<file path="config.mk">
export PLATFORM = asap7
export DESIGN_NAME = alu_share_scheduler_flat
export DESIGN_NICKNAME = d
export VERILOG_FILES = /design/src/rtl/alu_share_scheduler_if.sv /design/src/rtl/alu_share_scheduler.sv /design/src/flat_wrapper.sv
export SDC_FILE = /design/constraint.sdc
export NUM_CORES = 1
export LEC_CHECK = 0
export BUFFER_PORTS_ARGS = -buffer_cell BUFx4_ASAP7_75t_R
export CAP_MARGIN = 20
export CORE_UTILIZATION = 50
export CORNER = BC
export DETAILED_ROUTE_END_ITERATION = 10
export PLACE_DENSITY = 0.8
export SLEW_MARGIN = 20
export SYNTH_ARGS = -nofsm -noshare
export SYNTH_HDL_FRONTEND = slang
export SYNTH_SLANG_ARGS = --single-unit
</file>
<file path="constraint.sdc">
# times in ps, capacitances in fF
create_clock -name clk -period 210 [get_ports clk]
set_input_delay 21 -clock clk [delete_from_list [all_inputs] [get_ports clk]]
set_output_delay 21 -clock clk [all_outputs]
set_load 3 [all_outputs]
</file>
<file path="src/rtl/alu_share_scheduler_if.sv">
// alu_share_scheduler_if: request, shared-unit and response signals of the
// ALU share scheduler. The scheduler uses the slave modport; requesters,
// the shared logic unit and the response consumer sit on the master side.
interface alu_share_scheduler_if;
    logic       req0_valid;
    logic [1:0] req0_op;
    logic [3:0] req0_a;
    logic [3:0] req0_b;
    logic       req0_ready;

    logic       req1_valid;
    logic [1:0] req1_op;
    logic [3:0] req1_a;
    logic [3:0] req1_b;
    logic       req1_ready;

    logic [1:0] alu_op;
    logic [3:0] alu_a;
    logic [3:0] alu_b;
    logic [3:0] alu_y;

    logic       rsp_valid;
    logic       rsp_id;
    logic [3:0] rsp_y;
    logic       rsp_ready;

    modport slave (
        input  req0_valid, req0_op, req0_a, req0_b,
        output req0_ready,
        input  req1_valid, req1_op, req1_a, req1_b,
        output req1_ready,
        output alu_op, alu_a, alu_b,
        input  alu_y,
        output rsp_valid, rsp_id, rsp_y,
        input  rsp_ready
    );

    modport master (
        output req0_valid, req0_op, req0_a, req0_b,
        input  req0_ready,
        output req1_valid, req1_op, req1_a, req1_b,
        input  req1_ready,
        input  alu_op, alu_a, alu_b,
        output alu_y,
        input  rsp_valid, rsp_id, rsp_y,
        output rsp_ready
    );
endinterface

</file>
<file path="src/rtl/alu_share_scheduler.sv">
// alu_share_scheduler: shares one combinational 4-bit logic unit between two
// requesters, one transaction in flight at a time. The unit is given
// WAIT_CYCLES cycles to settle before its result is sampled.
// Build option: define ALU_SHARE_RR_EN for round-robin arbitration between
// the requesters; left undefined, requester 0 has fixed priority.
//
// state | meaning
// IDLE  | no transaction; arbiter may grant one requester
// EXEC  | operands held on alu_*; settle counter running down to zero
// RESP  | result held on rsp_*; waiting for rsp_ready
module alu_share_scheduler #(
    parameter int WAIT_CYCLES = 2
) (
    input  logic                  clk,
    input  logic                  rst,
    alu_share_scheduler_if.slave  bus
);

    typedef enum logic [1:0] {
        IDLE = 2'd0,
        EXEC = 2'd1,
        RESP = 2'd2
    } state_t;

    // Counter is loaded with WAIT_CYCLES-1 so that EXEC spans exactly
    // WAIT_CYCLES edges, the last one being the terminal count.
    localparam logic [3:0] CNT_LOAD = 4'(WAIT_CYCLES - 1);

    state_t     state;
    logic [3:0] cnt;
    logic [1:0] op_q;
    logic [3:0] a_q;
    logic [3:0] b_q;
    logic       last_id;
    logic       rsp_valid_q;
    logic       rsp_id_q;
    logic [3:0] rsp_y_q;

    logic       pick1;
    logic       grant0;
    logic       grant1;
    logic       accept;

`ifdef ALU_SHARE_RR_EN
    // On contention serve whichever requester was not served last.
    assign pick1 = ~last_id;
`else
    // On contention requester 0 always wins.
    assign pick1 = 1'b0;
`endif

    // Arbiter: grant only in IDLE and never while reset is asserted.
    always_comb begin
        grant0 = 1'b0;
        grant1 = 1'b0;
        if (state == IDLE && !rst) begin
            if (bus.req0_valid && bus.req1_valid) begin
                grant0 = ~pick1;
                grant1 = pick1;
            end else begin
                grant0 = bus.req0_valid;
                grant1 = bus.req1_valid;
            end
        end
    end

    assign accept         = grant0 | grant1;
    assign bus.req0_ready = grant0;
    assign bus.req1_ready = grant1;

    assign bus.alu_op    = (state == IDLE) ? 2'b00 : op_q;
    assign bus.alu_a     = (state == IDLE) ? 4'h0  : a_q;
    assign bus.alu_b     = (state == IDLE) ? 4'h0  : b_q;

    assign bus.rsp_valid = rsp_valid_q;
    assign bus.rsp_id    = rsp_id_q;
    assign bus.rsp_y     = rsp_y_q;

    // Sequencer: capture on accept, settle in EXEC, hold result in RESP.
    always_ff @(posedge clk) begin
        if (rst) begin
            state       <= IDLE;
            cnt         <= 4'h0;
            op_q        <= 2'b00;
            a_q         <= 4'h0;
            b_q         <= 4'h0;
            last_id     <= 1'b1;
            rsp_valid_q <= 1'b0;
            rsp_id_q    <= 1'b0;
            rsp_y_q     <= 4'h0;
        end else begin
            // Arbiter history moves only on an accept.
            last_id <= accept ? grant1 : last_id;
            case (state)
                IDLE: begin
                    if (accept) begin
                        op_q     <= grant1 ? bus.req1_op : bus.req0_op;
                        a_q      <= grant1 ? bus.req1_a  : bus.req0_a;
                        b_q      <= grant1 ? bus.req1_b  : bus.req0_b;
                        rsp_id_q <= grant1;
                        cnt      <= CNT_LOAD;
                        state    <= EXEC;
                    end
                end
                EXEC: begin
                    if (cnt == 4'h0) begin
                        rsp_y_q     <= bus.alu_y;
                        rsp_valid_q <= 1'b1;
                        state       <= RESP;
                    end else begin
                        cnt <= cnt - 4'h1;
                    end
                end
                RESP: begin
                    if (bus.rsp_ready) begin
                        rsp_valid_q <= 1'b0;
                        state       <= IDLE;
                    end
                end
                default: begin
                    rsp_valid_q <= 1'b0;
                    state       <= IDLE;
                end
            endcase
        end
    end

endmodule

</file>
<file path="src/flat_wrapper.sv">
// flat-port wrapper written by rule: the top's interface ports become plain ports
module alu_share_scheduler_flat 
#(
    parameter int WAIT_CYCLES = 2
)
  (clk, rst, bus_req0_valid, bus_req0_op, bus_req0_a, bus_req0_b, bus_req0_ready, bus_req1_valid, bus_req1_op, bus_req1_a, bus_req1_b, bus_req1_ready, bus_alu_op, bus_alu_a, bus_alu_b, bus_alu_y, bus_rsp_valid, bus_rsp_id, bus_rsp_y, bus_rsp_ready);
  alu_share_scheduler_if bus_i ();
  input  logic clk;
  input  logic rst;
  input wire logic [$bits(bus_i.req0_valid)-1:0] bus_req0_valid;
  input wire logic [$bits(bus_i.req0_op)-1:0] bus_req0_op;
  input wire logic [$bits(bus_i.req0_a)-1:0] bus_req0_a;
  input wire logic [$bits(bus_i.req0_b)-1:0] bus_req0_b;
  output wire logic [$bits(bus_i.req0_ready)-1:0] bus_req0_ready;
  input wire logic [$bits(bus_i.req1_valid)-1:0] bus_req1_valid;
  input wire logic [$bits(bus_i.req1_op)-1:0] bus_req1_op;
  input wire logic [$bits(bus_i.req1_a)-1:0] bus_req1_a;
  input wire logic [$bits(bus_i.req1_b)-1:0] bus_req1_b;
  output wire logic [$bits(bus_i.req1_ready)-1:0] bus_req1_ready;
  output wire logic [$bits(bus_i.alu_op)-1:0] bus_alu_op;
  output wire logic [$bits(bus_i.alu_a)-1:0] bus_alu_a;
  output wire logic [$bits(bus_i.alu_b)-1:0] bus_alu_b;
  input wire logic [$bits(bus_i.alu_y)-1:0] bus_alu_y;
  output wire logic [$bits(bus_i.rsp_valid)-1:0] bus_rsp_valid;
  output wire logic [$bits(bus_i.rsp_id)-1:0] bus_rsp_id;
  output wire logic [$bits(bus_i.rsp_y)-1:0] bus_rsp_y;
  input wire logic [$bits(bus_i.rsp_ready)-1:0] bus_rsp_ready;
  assign bus_i.req0_valid = bus_req0_valid;
  assign bus_i.req0_op = bus_req0_op;
  assign bus_i.req0_a = bus_req0_a;
  assign bus_i.req0_b = bus_req0_b;
  assign bus_req0_ready = bus_i.req0_ready;
  assign bus_i.req1_valid = bus_req1_valid;
  assign bus_i.req1_op = bus_req1_op;
  assign bus_i.req1_a = bus_req1_a;
  assign bus_i.req1_b = bus_req1_b;
  assign bus_req1_ready = bus_i.req1_ready;
  assign bus_alu_op = bus_i.alu_op;
  assign bus_alu_a = bus_i.alu_a;
  assign bus_alu_b = bus_i.alu_b;
  assign bus_i.alu_y = bus_alu_y;
  assign bus_rsp_valid = bus_i.rsp_valid;
  assign bus_rsp_id = bus_i.rsp_id;
  assign bus_rsp_y = bus_i.rsp_y;
  assign bus_i.rsp_ready = bus_rsp_ready;
  alu_share_scheduler #(.WAIT_CYCLES(WAIT_CYCLES)) u_core (.clk(clk), .rst(rst), .bus(bus_i));
endmodule
</file>
==> results of run 1 <==
[metal layers]
layer / GRT usage [%] / vias to the layer above / wire length (um)
M3: 14.7 / 76 / 154
M1: - / 564 / -
M5: 4.22 / 0 / 37
M7: 0 / - / 0
M2: 14.6 / 687 / 123
M6: 0 / 0 / 0
M4: 2.73 / 35 / 24
[worst max-delay path, cell delays in order, from the launching register on]
cell and delay, ps:
DFFHQNx1 60, NAND2x2 10, OR4x2 44, INVx3 9, BUFx4 20
[area by class of cell]
type	instances	area, um2
Clock buffer	3	0.219
Sequential cell	22	6.43
Tap cell	42	1.22
Clock inverter	1	0.0729
Inverter	24	1.08
Fill cell	174	9.94
Timing Repair Buffer	49	4.94
Multi-Input combinational cell	81	8.54
[metrics by stage]
stage / util (%) / std cells
global placement: 68.2 / 217
CTS: 69.3 / 222
finish: 69.4 / 222
detailed placement: 68.2 / 217
global route: 69.4 / 222
floorplan: - / 135
[path summary, 6_finish.rpt]
check                          to  slack, ps  cells past startpoint
setup / recovery   bus_req1_ready          8                      4
setup reg to reg    u_core.cnt[2]         39                      4
hold / removal    u_core.state[1]          7                      3
hold reg to reg     u_core.cnt[3]         47                      2
[cells by family after synthesis]
| group | Yosys count |
|---|---|
| and+or+nand+nor | 48 |
| AOI/OAI and AO/OA | 33 |
| buffers and inverters | 32 |
| DFF | 22 |
[power by group through the flow]
stage / Clock [mW] / Combinational [mW] / Sequential (mW)
2_1_floorplan: 0 / 0.0768 / 0.190
3_3_place_gp: 0 / 0.110 / 0.191
3_5_place_dp: 0 / 0.111 / 0.192
4_1_cts: 0.0746 / 0.112 / 0.186
5_1_grt: 0.0785 / 0.116 / 0.187
6_report: 0.0738 / 0.112 / 0.186
[state kept, by name, indices dropped and copies added (netlist names)]
| register | count |
|---|---|
| u_core.cnt | 4 |
| u_core.bus.rsp_valid | 1 |
| u_core.bus.rsp_id | 1 |
| u_core.state | 2 |
| u_core.bus.rsp_y | 4 |
| u_core.op_q | 2 |
| u_core.a_q | 4 |
| u_core.b_q | 4 |
[cell usage in the layout (no fill, tap or decap), drive strengths merged, types with 4 or more instances in the layout]
cell type / n
BUF: 52
INV: 25
DFFHQN: 22
OA211: 16
AND2: 12
AND3: 10
AO221: 9
NAND2: 7
OR3: 5
NOR2: 4
OA21: 4
[timing repair]
action,CTS,global route
endpoints found under the setup margin,0,1
hold buffers,1,0
gates resized for setup,0,1
hold endpoints to repair,2,0
==> impl_results.md, run 1 <==
* Synth unique cells at 24
* Critical Path AT at 181 ps
* Routed Antenna Nets at 0
* Global Route Usage Sum at 7.36%
* Final WL at 339 um
* Post-synth top area share at 38.3%
* Post-Syn Instances at 135
* Post-synth top cells: INVx1 (23), DFFHQNx1 (22), OA211x2 (16)
* Final Max Tran Viols at 0
* Drt wl/cell at 1.53 um
* Vias in the first global route at 1398
* Switching Share at 29.7%
* Req. time, crit path at 189 ps
* Total Neg Setup Slack at 0 ps
* Status: complete, no violations
* FP Rows at 21
* Adder-cell share of the synthesized area at 0%
* Fmax at 4960 MHz
* Clock-pin slew on the worst setup and hold paths at 29 ps
* Most common cell in the netlist: INVx1
* Clock power share at 19.9%
* Layout area overhead at 34.3%
* Cell area after placement at 22.1 um2
* Die width at 7.79 um
* Avg Inst Size Synth at 0.124 um2
* Clock skew at 2.68 ps
* GRT overflow at 0
* Critical Path Start: u_core.state[0]
* Drt via density at 6.14
* Tmin final at 202 ps
* Flop pwr share at 50.0%
* Core area at 32.5 um2
* Async S/R FF share, synth at 0%
* Nets at 210
* Initial cell density of the core at 51.7%
* DR vias at 1362
* Clock root buffer: BUFx2
* Peak supply drop at 8340 uV
* Die Area at 60.7 um2
* Final Cycle Share at 96.0%
* Pwr per Cell Area at 16500 nW/um2
* Leading area contributor after synthesis: DFFHQNx1
* Syn Std Cell Area at 16.8 um2
* Ys flop type: DFFHQNx1
* Clock latency on the worst-skew pair at 36 ps
* Max_slew headroom at 78.2%
* Worst r2r src: u_core.state[0]
* Yosys warns at 1
* HP Start: bus_rsp_ready
* Hold Fails Final Rpt at 0
* Final setup fails at 0
* Drt initial violations at 47
* CTS tree: built
* First-pass GRT wire length at 580 um
* Clk sink count at 22
* Post-synthesis simple-gate area fraction at 26.8%
* Max_cap viols at 0
* Post-route worst setup slack at 8.36 ps
* Setup Fix Bufs, Post-CTS at 0
* Startpoint Class: register
* Design area at 22.5 um2
* Syn nets at 164
* Compound-Gate Fraction of Synth Area at 24.2%
* Worst Tran Pin Value at 69.7 ps
* WHS at 6.89 ps
* I/O pin cnt at 47
* Logic pwr share at 30.1%
* Unrepaired setup endpoints after global routing: false
* Critical setup path kind: register to primary output
* Area contributors post-synth: DFFHQNx1 (38%), OA211x2 (11%), AO221x1 (7.8%)
* Port-buffer cells at 46
* Synthesized flop and latch total at 22
* Internal Power at 0.261 mW
* Die H at 7.79 um
* Routability congestion estimate from global placement at 0.499
* Detailed Place HPWL at 273 um
* Crit Path Max Fanout at 10
* LEAKAGE at 14.1 nW
* Xor and xnor fraction of the mapped netlist area at 0%
* Combinational family with the most area after synthesis: simple AND/OR/NAND/NOR gates
* Largest net degree at the start of global routing at 14
* Drt pass-1 iters at 2
* Post-place setup slack at 37.2 ps
* Ant. Diodes at 0
* Number of clock buffers inserted by TritonCTS at 3
* Worst Hold Class: input pin to register
* Total power at 0.371 mW
* H-tree depth at 1
* Share of cells above drive strength 1 at 50.6%
* Crit end category: primary output
* Residual DRC count at 0
* Net Sw Power at 0.110 mW
* Register area share after synthesis at 38.3%
* Clk buf depth at 2
No activity file was read; power rests on OpenSTA's default activity.
==> run 2, diff against run 1 <==
Settings changed: BUFFER_PORTS_ARGS -buffer_cell BUFx4_ASAP7_75t_R to not set, CORE_UTILIZATION 50 to 61, DONT_BUFFER_PORTS set to 1, PLACE_DENSITY 0.8 to 0.79.
==> run 2 against run 1 <==
Sequential share of layout area increased by 6.7 points. Combinational power decreased by 28%. Total power decreased by 8.8%. Clock power decreased by 2%. Core utilization decreased by 0.94 points. Via count decreased by 12%. Critical path type unchanged.
==> impl_results.md, run 2 (same netlist as run 1, synthesis figures left out) <==
* Layout area overhead at 8.52%
* Register-to-Register Setup Slack at 28 ps (-11 ps)
* Detailed Place HPWL at 244 um (-11%)
* Residual DRC count at 0 (unchanged)
* Drt wl/cell at 1.76 um (+15%)
* Vias in the first global route at 1243 (-11%)
* Die width at 7.24 um (-7.0%)
* Worst Tran Pin Value at 72.8 ps (+3.11 ps)
* Largest net degree at the start of global routing at 19 (+5)
* Routed Antenna Nets at 0 (unchanged)
* Global Route Usage Sum at 7.43% (+0.067 points)
* Initial cell density of the core at 63.0% (+11 points)
* Clk sink count at 22 (unchanged)
* Unrepaired setup endpoints after global routing: false
* Total Neg Setup Slack at 0 ps (unchanged)
* Clock-pin slew on the worst setup and hold paths at 29 ps (about the same)
* Die Area at 52.4 um2 (-14%)
* Routability congestion estimate from global placement at 0.532 (+6.6%)
* Fmax at 5140 MHz (+3.7%)
* Total power at 0.338 mW (-8.8%)
* Ant. Diodes at 0 (unchanged)
* Drt pass-1 iters at 4 (+2)
* I/O pin cnt at 47 (unchanged)
* Tmin final at 195 ps (-7.11 ps)
* Post-CTS sizing at 0 (unchanged)
* FP Rows at 19 (-9.5%)
* Sequential cell area at 6.42 um2 (-0.23%)
* Number of fill cells in the layout at 150 (-14%)
* GRT overflow at 0 (unchanged)
* Crit end category: primary output
* Post-place setup slack at 28.3 ps (-8.92 ps)
* Post-route worst setup slack at 15.5 ps (+7.11 ps)
* Core area at 26.6 um2 (-18%)
* Final WL at 315 um (-7.1%)
* Status: complete, no violations
* Max_cap viols at 0 (unchanged)
* Final Max Tran Viols at 0 (unchanged)
* Die H at 7.24 um (-7.0%)
* Nets at 171 (-19%)
* Drt via density at 6.69 (+9.0%)
* Pwr per Cell Area at 18600 nW/um2 (+13%)
* H-tree depth at 1 (unchanged)
* Crit Path Max Fanout at 10 (unchanged)
* Clock latency on the worst-skew pair at 36 ps (about the same)
* Clock skew at 3.53 ps (+0.853 ps)
* CTS hold repair buffers at 8 (+7)
* LEAKAGE at 10.5 nW (-25%)
* Area of the multi-input gates at 8.54 um2 (unchanged)
* Port-buffer cells at 0 (-100%)
* Clk buf depth at 2 (unchanged)
* Clock root buffer: BUFx2
* Share of cells above drive strength 1 at 36.2% (-14 points)
* First-pass GRT wire length at 500 um (-14%)
* Startpoint Class: register
* Worst Hold Class: input pin to register
* Final Cycle Share at 92.6% (-3.4 points)
* Number of clock buffers inserted by TritonCTS at 3 (unchanged)
* Most common cell after layout, fill and taps aside: INVx1
* CTS tree: built
* Max_slew headroom at 77.2% (-0.97 points)
* Critical setup path kind: register to primary output
* Critical Path AT at 174 ps (-7 ps)
* DR vias at 1197 (-12%)
* Drt initial violations at 31 (-34%)
* Commonest non-fill, non-tap cells in the layout: INVx1 (23), DFFHQNx1 (22), OA211x2 (16)
* Setup Fix Bufs, Post-CTS at 0 (unchanged)
* Hold Fails Final Rpt at 0 (unchanged)
* Peak supply drop at 8960 uV (+7.4%)
* Final setup fails at 0 (unchanged)
* Req. time, crit path at 189 ps (about the same)
==> run 2: layer usage <==
layer / wire length (um) / global-route usage [%]
M2: 103 / 15.0
M6: 0 / 0
M4: 46 / 4.14
M3: 135 / 14.1
M5: 30 / 3.57
M7: 0 / 0
==> run 2: layout make-up <==
| type | count | area share, % |
|---|---|---|
| Tap cell | 38 | 6.09 |
| Clock inverter | 1 | 0.401 |
| Multi-Input combinational cell | 81 | 47.0 |
| Inverter | 24 | 5.93 |
| Timing Repair Buffer | 10 | 4.17 |
| Sequential cell | 22 | 35.3 |
| Clock buffer | 3 | 1.20 |
==> run 2: critical path, stage by stage, from the launching register on <==
cell      delay [ps]
DFFHQNx1          61
NAND2x2           17
OR4x2             45
INVx3             13
==> run 2: power by group <==
part | switching (mW) | internal (mW) | total [mW]
Combinational | 0.0430 | 0.0372 | 0.0801
Sequential | 0.00925 | 0.176 | 0.186
Clock | 0.0503 | 0.0223 | 0.0726
==> run 2: final timing paths <==
| check | from | end | depth (start not counted) |
|---|---|---|---|
| max | u_core.state[1] | bus_req1_ready | 3 |
| min | bus_rsp_ready | u_core.state[1] | 3 |
| min reg2reg | u_core.cnt[3] | u_core.cnt[3] | 2 |
| max reg2reg | u_core.state[1] | u_core.a_q[0] | 5 |
==> run 2: through the flow <==
stage | cell area [um2] | cells | util (%) | hold slack, ps
finish | 18.2 | 179 | 68.4 | 1.43
global route | 18.2 | 179 | 68.4 | 0.294
CTS | 18.2 | 179 | 68.4 | 0.507
detailed placement | 17.3 | 167 | 65.1 | 16.6
global placement | 17.3 | 167 | 65.1 | 16.8
floorplan | 16.8 | 135 | - | 28.4
==> run 3, diff against run 2 <==
Settings changed: GPL_TIMING_DRIVEN set to 0.
==> run 3 against run 2 <==
Maximum frequency increased by 5.7%. Register-to-register slack gained 8 ps. Combinational power increased by 9.1%. Die area is the same. Critical path type unchanged.
==> impl_results.md, run 3 (same netlist as run 1, synthesis figures left out) <==
* Status: complete, no violations
* Slowest stage delay, CP at 59 ps (-2 ps)
* Clk sink count at 22 (unchanged)
* Crit Path Max Fanout at 10 (unchanged)
* WL M3 at 132 um (-2.2%)
* Die width at 7.24 um (unchanged)
* Peak supply drop at 6600 uV (-26%)
* Pwr per Cell Area at 18700 nW/um2 (+0.35%)
* Most common cell after layout, fill and taps aside: INVx1
* Clock-pin slew on the worst setup and hold paths at 27 ps (-2 ps)
* Critical setup path kind: register to primary output
* Largest net degree at the start of global routing at 13 (-6)
* Worst Path Buf+Inv at 1 (unchanged)
* Share of cells above drive strength 1 at 39.2% (+3.0 points)
* Drt pass-1 iters at 4 (unchanged)
* Unrepaired setup endpoints after global routing: false
* Startpoint Class: register
* Total power at 0.352 mW (+4.1%)
* Max_cap viols at 0 (unchanged)
* Commonest non-fill, non-tap cells in the layout: INVx1 (23), DFFHQNx1 (22), BUFx2 (18)
* Nets at 178 (+4.1%)
* GRT overflow at 0 (unchanged)
* DR vias at 1248 (+4.3%)
* Final WL at 322 um (+2.2%)
* Max_slew headroom at 79.0% (+1.7 points)
* Crit end category: primary output
* Tmin final at 184 ps (-10.6 ps)
* LEAKAGE at 11.1 nW (+6.0%)
* Drt via density at 6.71 (+0.34%)
* CP delay by family, top: flip-flops
* FP Rows at 19 (unchanged)
* Clock root buffer: BUFx2
* Die Area at 52.4 um2 (unchanged)
* Worst Hold Class: input pin to register
* Die H at 7.24 um (unchanged)
* Clk buf depth at 2 (unchanged)
* Hold Fails Final Rpt at 0 (unchanged)
* Drt wl/cell at 1.73 um (-1.6%)
* Core area at 26.6 um2 (unchanged)
* Top Metal Used: M5
* First-pass GRT wire length at 487 um (-2.6%)
* Critical-path cell list: NAND2x2 > OR4x2 > INVx3
* Post-CTS sizing at 0 (unchanged)
* I/O pin cnt at 47 (unchanged)
* Drt initial violations at 66 (+110%)
* Critical Path AT at 163 ps (-11 ps)
* Slowest cell on crit path: DFFHQNx1
* Initial cell density of the core at 63.0% (unchanged)
* Residual DRC count at 0 (unchanged)
* M4 wire len at 41 um (-11%)
* Total Neg Setup Slack at 0 ps (unchanged)
* Ant. Diodes at 0 (unchanged)
* Routed Antenna Nets at 0 (unchanged)
* Vias in the first global route at 1255 (+0.97%)
* Routability congestion estimate from global placement at 0.504 (-5.2%)
* Clock skew at 2.41 ps (-1.12 ps)
* Port-buffer cells at 0 (unchanged)
* Wl on M2 at 114 um (+11%)
* Number of clock buffers inserted by TritonCTS at 3 (unchanged)
* Layout area overhead at 12.5%
* Worst Tran Pin Value at 67.3 ps (-5.51 ps)
* Req. time, crit path at 189 ps (about the same)
* H-tree depth at 1 (unchanged)
* Fmax at 5440 MHz (+5.7%)
* Final Cycle Share at 87.6% (-5.0 points)
* Clock latency on the worst-skew pair at 35 ps (about the same)
* Detailed Place HPWL at 238 um (-2.3%)
* Final Max Tran Viols at 0 (unchanged)
* CTS tree: built
* Final setup fails at 0 (unchanged)
* Global Route Usage Sum at 7.39% (-0.042 points)
==> run 3: changes by cell type in the layout (fill, tap and decap cells not counted) <==
cell,delta
BUFx2,+7
BUFx3,-2
BUFx6f,+2
BUFx4f,+1
INVx3,-1
==> run 3: worst paths after layout <==
kind                    from              to  slack [ps]  cells after the start
max          u_core.state[0]  bus_req1_ready          26                      3
min            bus_req0_a[0]   u_core.a_q[0]           2                      2
max reg2reg  u_core.state[0]   u_core.a_q[0]          36                      5
min reg2reg    u_core.cnt[3]   u_core.cnt[3]          45                      2
==> run 3: power by group <==
group	leakage, nW	internal, mW	switching [mW]	total (mW)
sequential	3.58	0.176	0.00817	0.184
clock	0.217	0.0309	0.0492	0.0801
combinational	7.34	0.0406	0.0468	0.0874
==> run 3: area by class of cell <==
type	instances	area (um2)
Buffer	8	0.729
Clock buffer	4	0.335
Fill cell	132	7.73
Inverter	24	1.08
Multi-Input combinational cell	81	8.54
Sequential cell	22	6.42
Tap cell	38	1.11
Timing Repair Buffer	9	0.656
==> run 3: through the flow <==
| step | utilization (%) | instances | worst slack (ps) | instance area [um2] | hold slack [ps] |
|---|---|---|---|---|---|
| floorplan | - | 135 | 43.5 | 16.8 | 28.4 |
| global placement | 67.2 | 173 | 36.0 | 17.9 | 29.1 |
| detailed placement | 67.2 | 173 | 34.5 | 17.9 | 29.4 |
| CTS | 70.7 | 185 | 25.7 | 18.8 | 1.13 |
| global route | 70.9 | 186 | 19.9 | 18.9 | 0.485 |
| finish | 70.9 | 186 | 26.0 | 18.9 | 1.82 |
==> run 3: worst reg2reg max path, delay by kind of cell, from the launching register on <==
family                 cells  stage delay, ps
flip-flops                 1              57
AO/OA/AOI/OAI              2              47
AND/OR/NAND/NOR            2              39
buffers and inverters      1              24
==> run 3: metal layers <==
metal  GRT usage, %  vias up
M4             3.49       34
M3             12.7       88
M7                0        -
M1                -      500
M6                0        0
M5             4.82        0
M2             15.9      626
==> run 3: timing repair <==
item | in CTS | in global routing
endpoints found under the setup margin | 0 | 0
hold endpoints to repair | 9 | 1
setup buffers | 0 | 0
hold buffers | 8 | 1
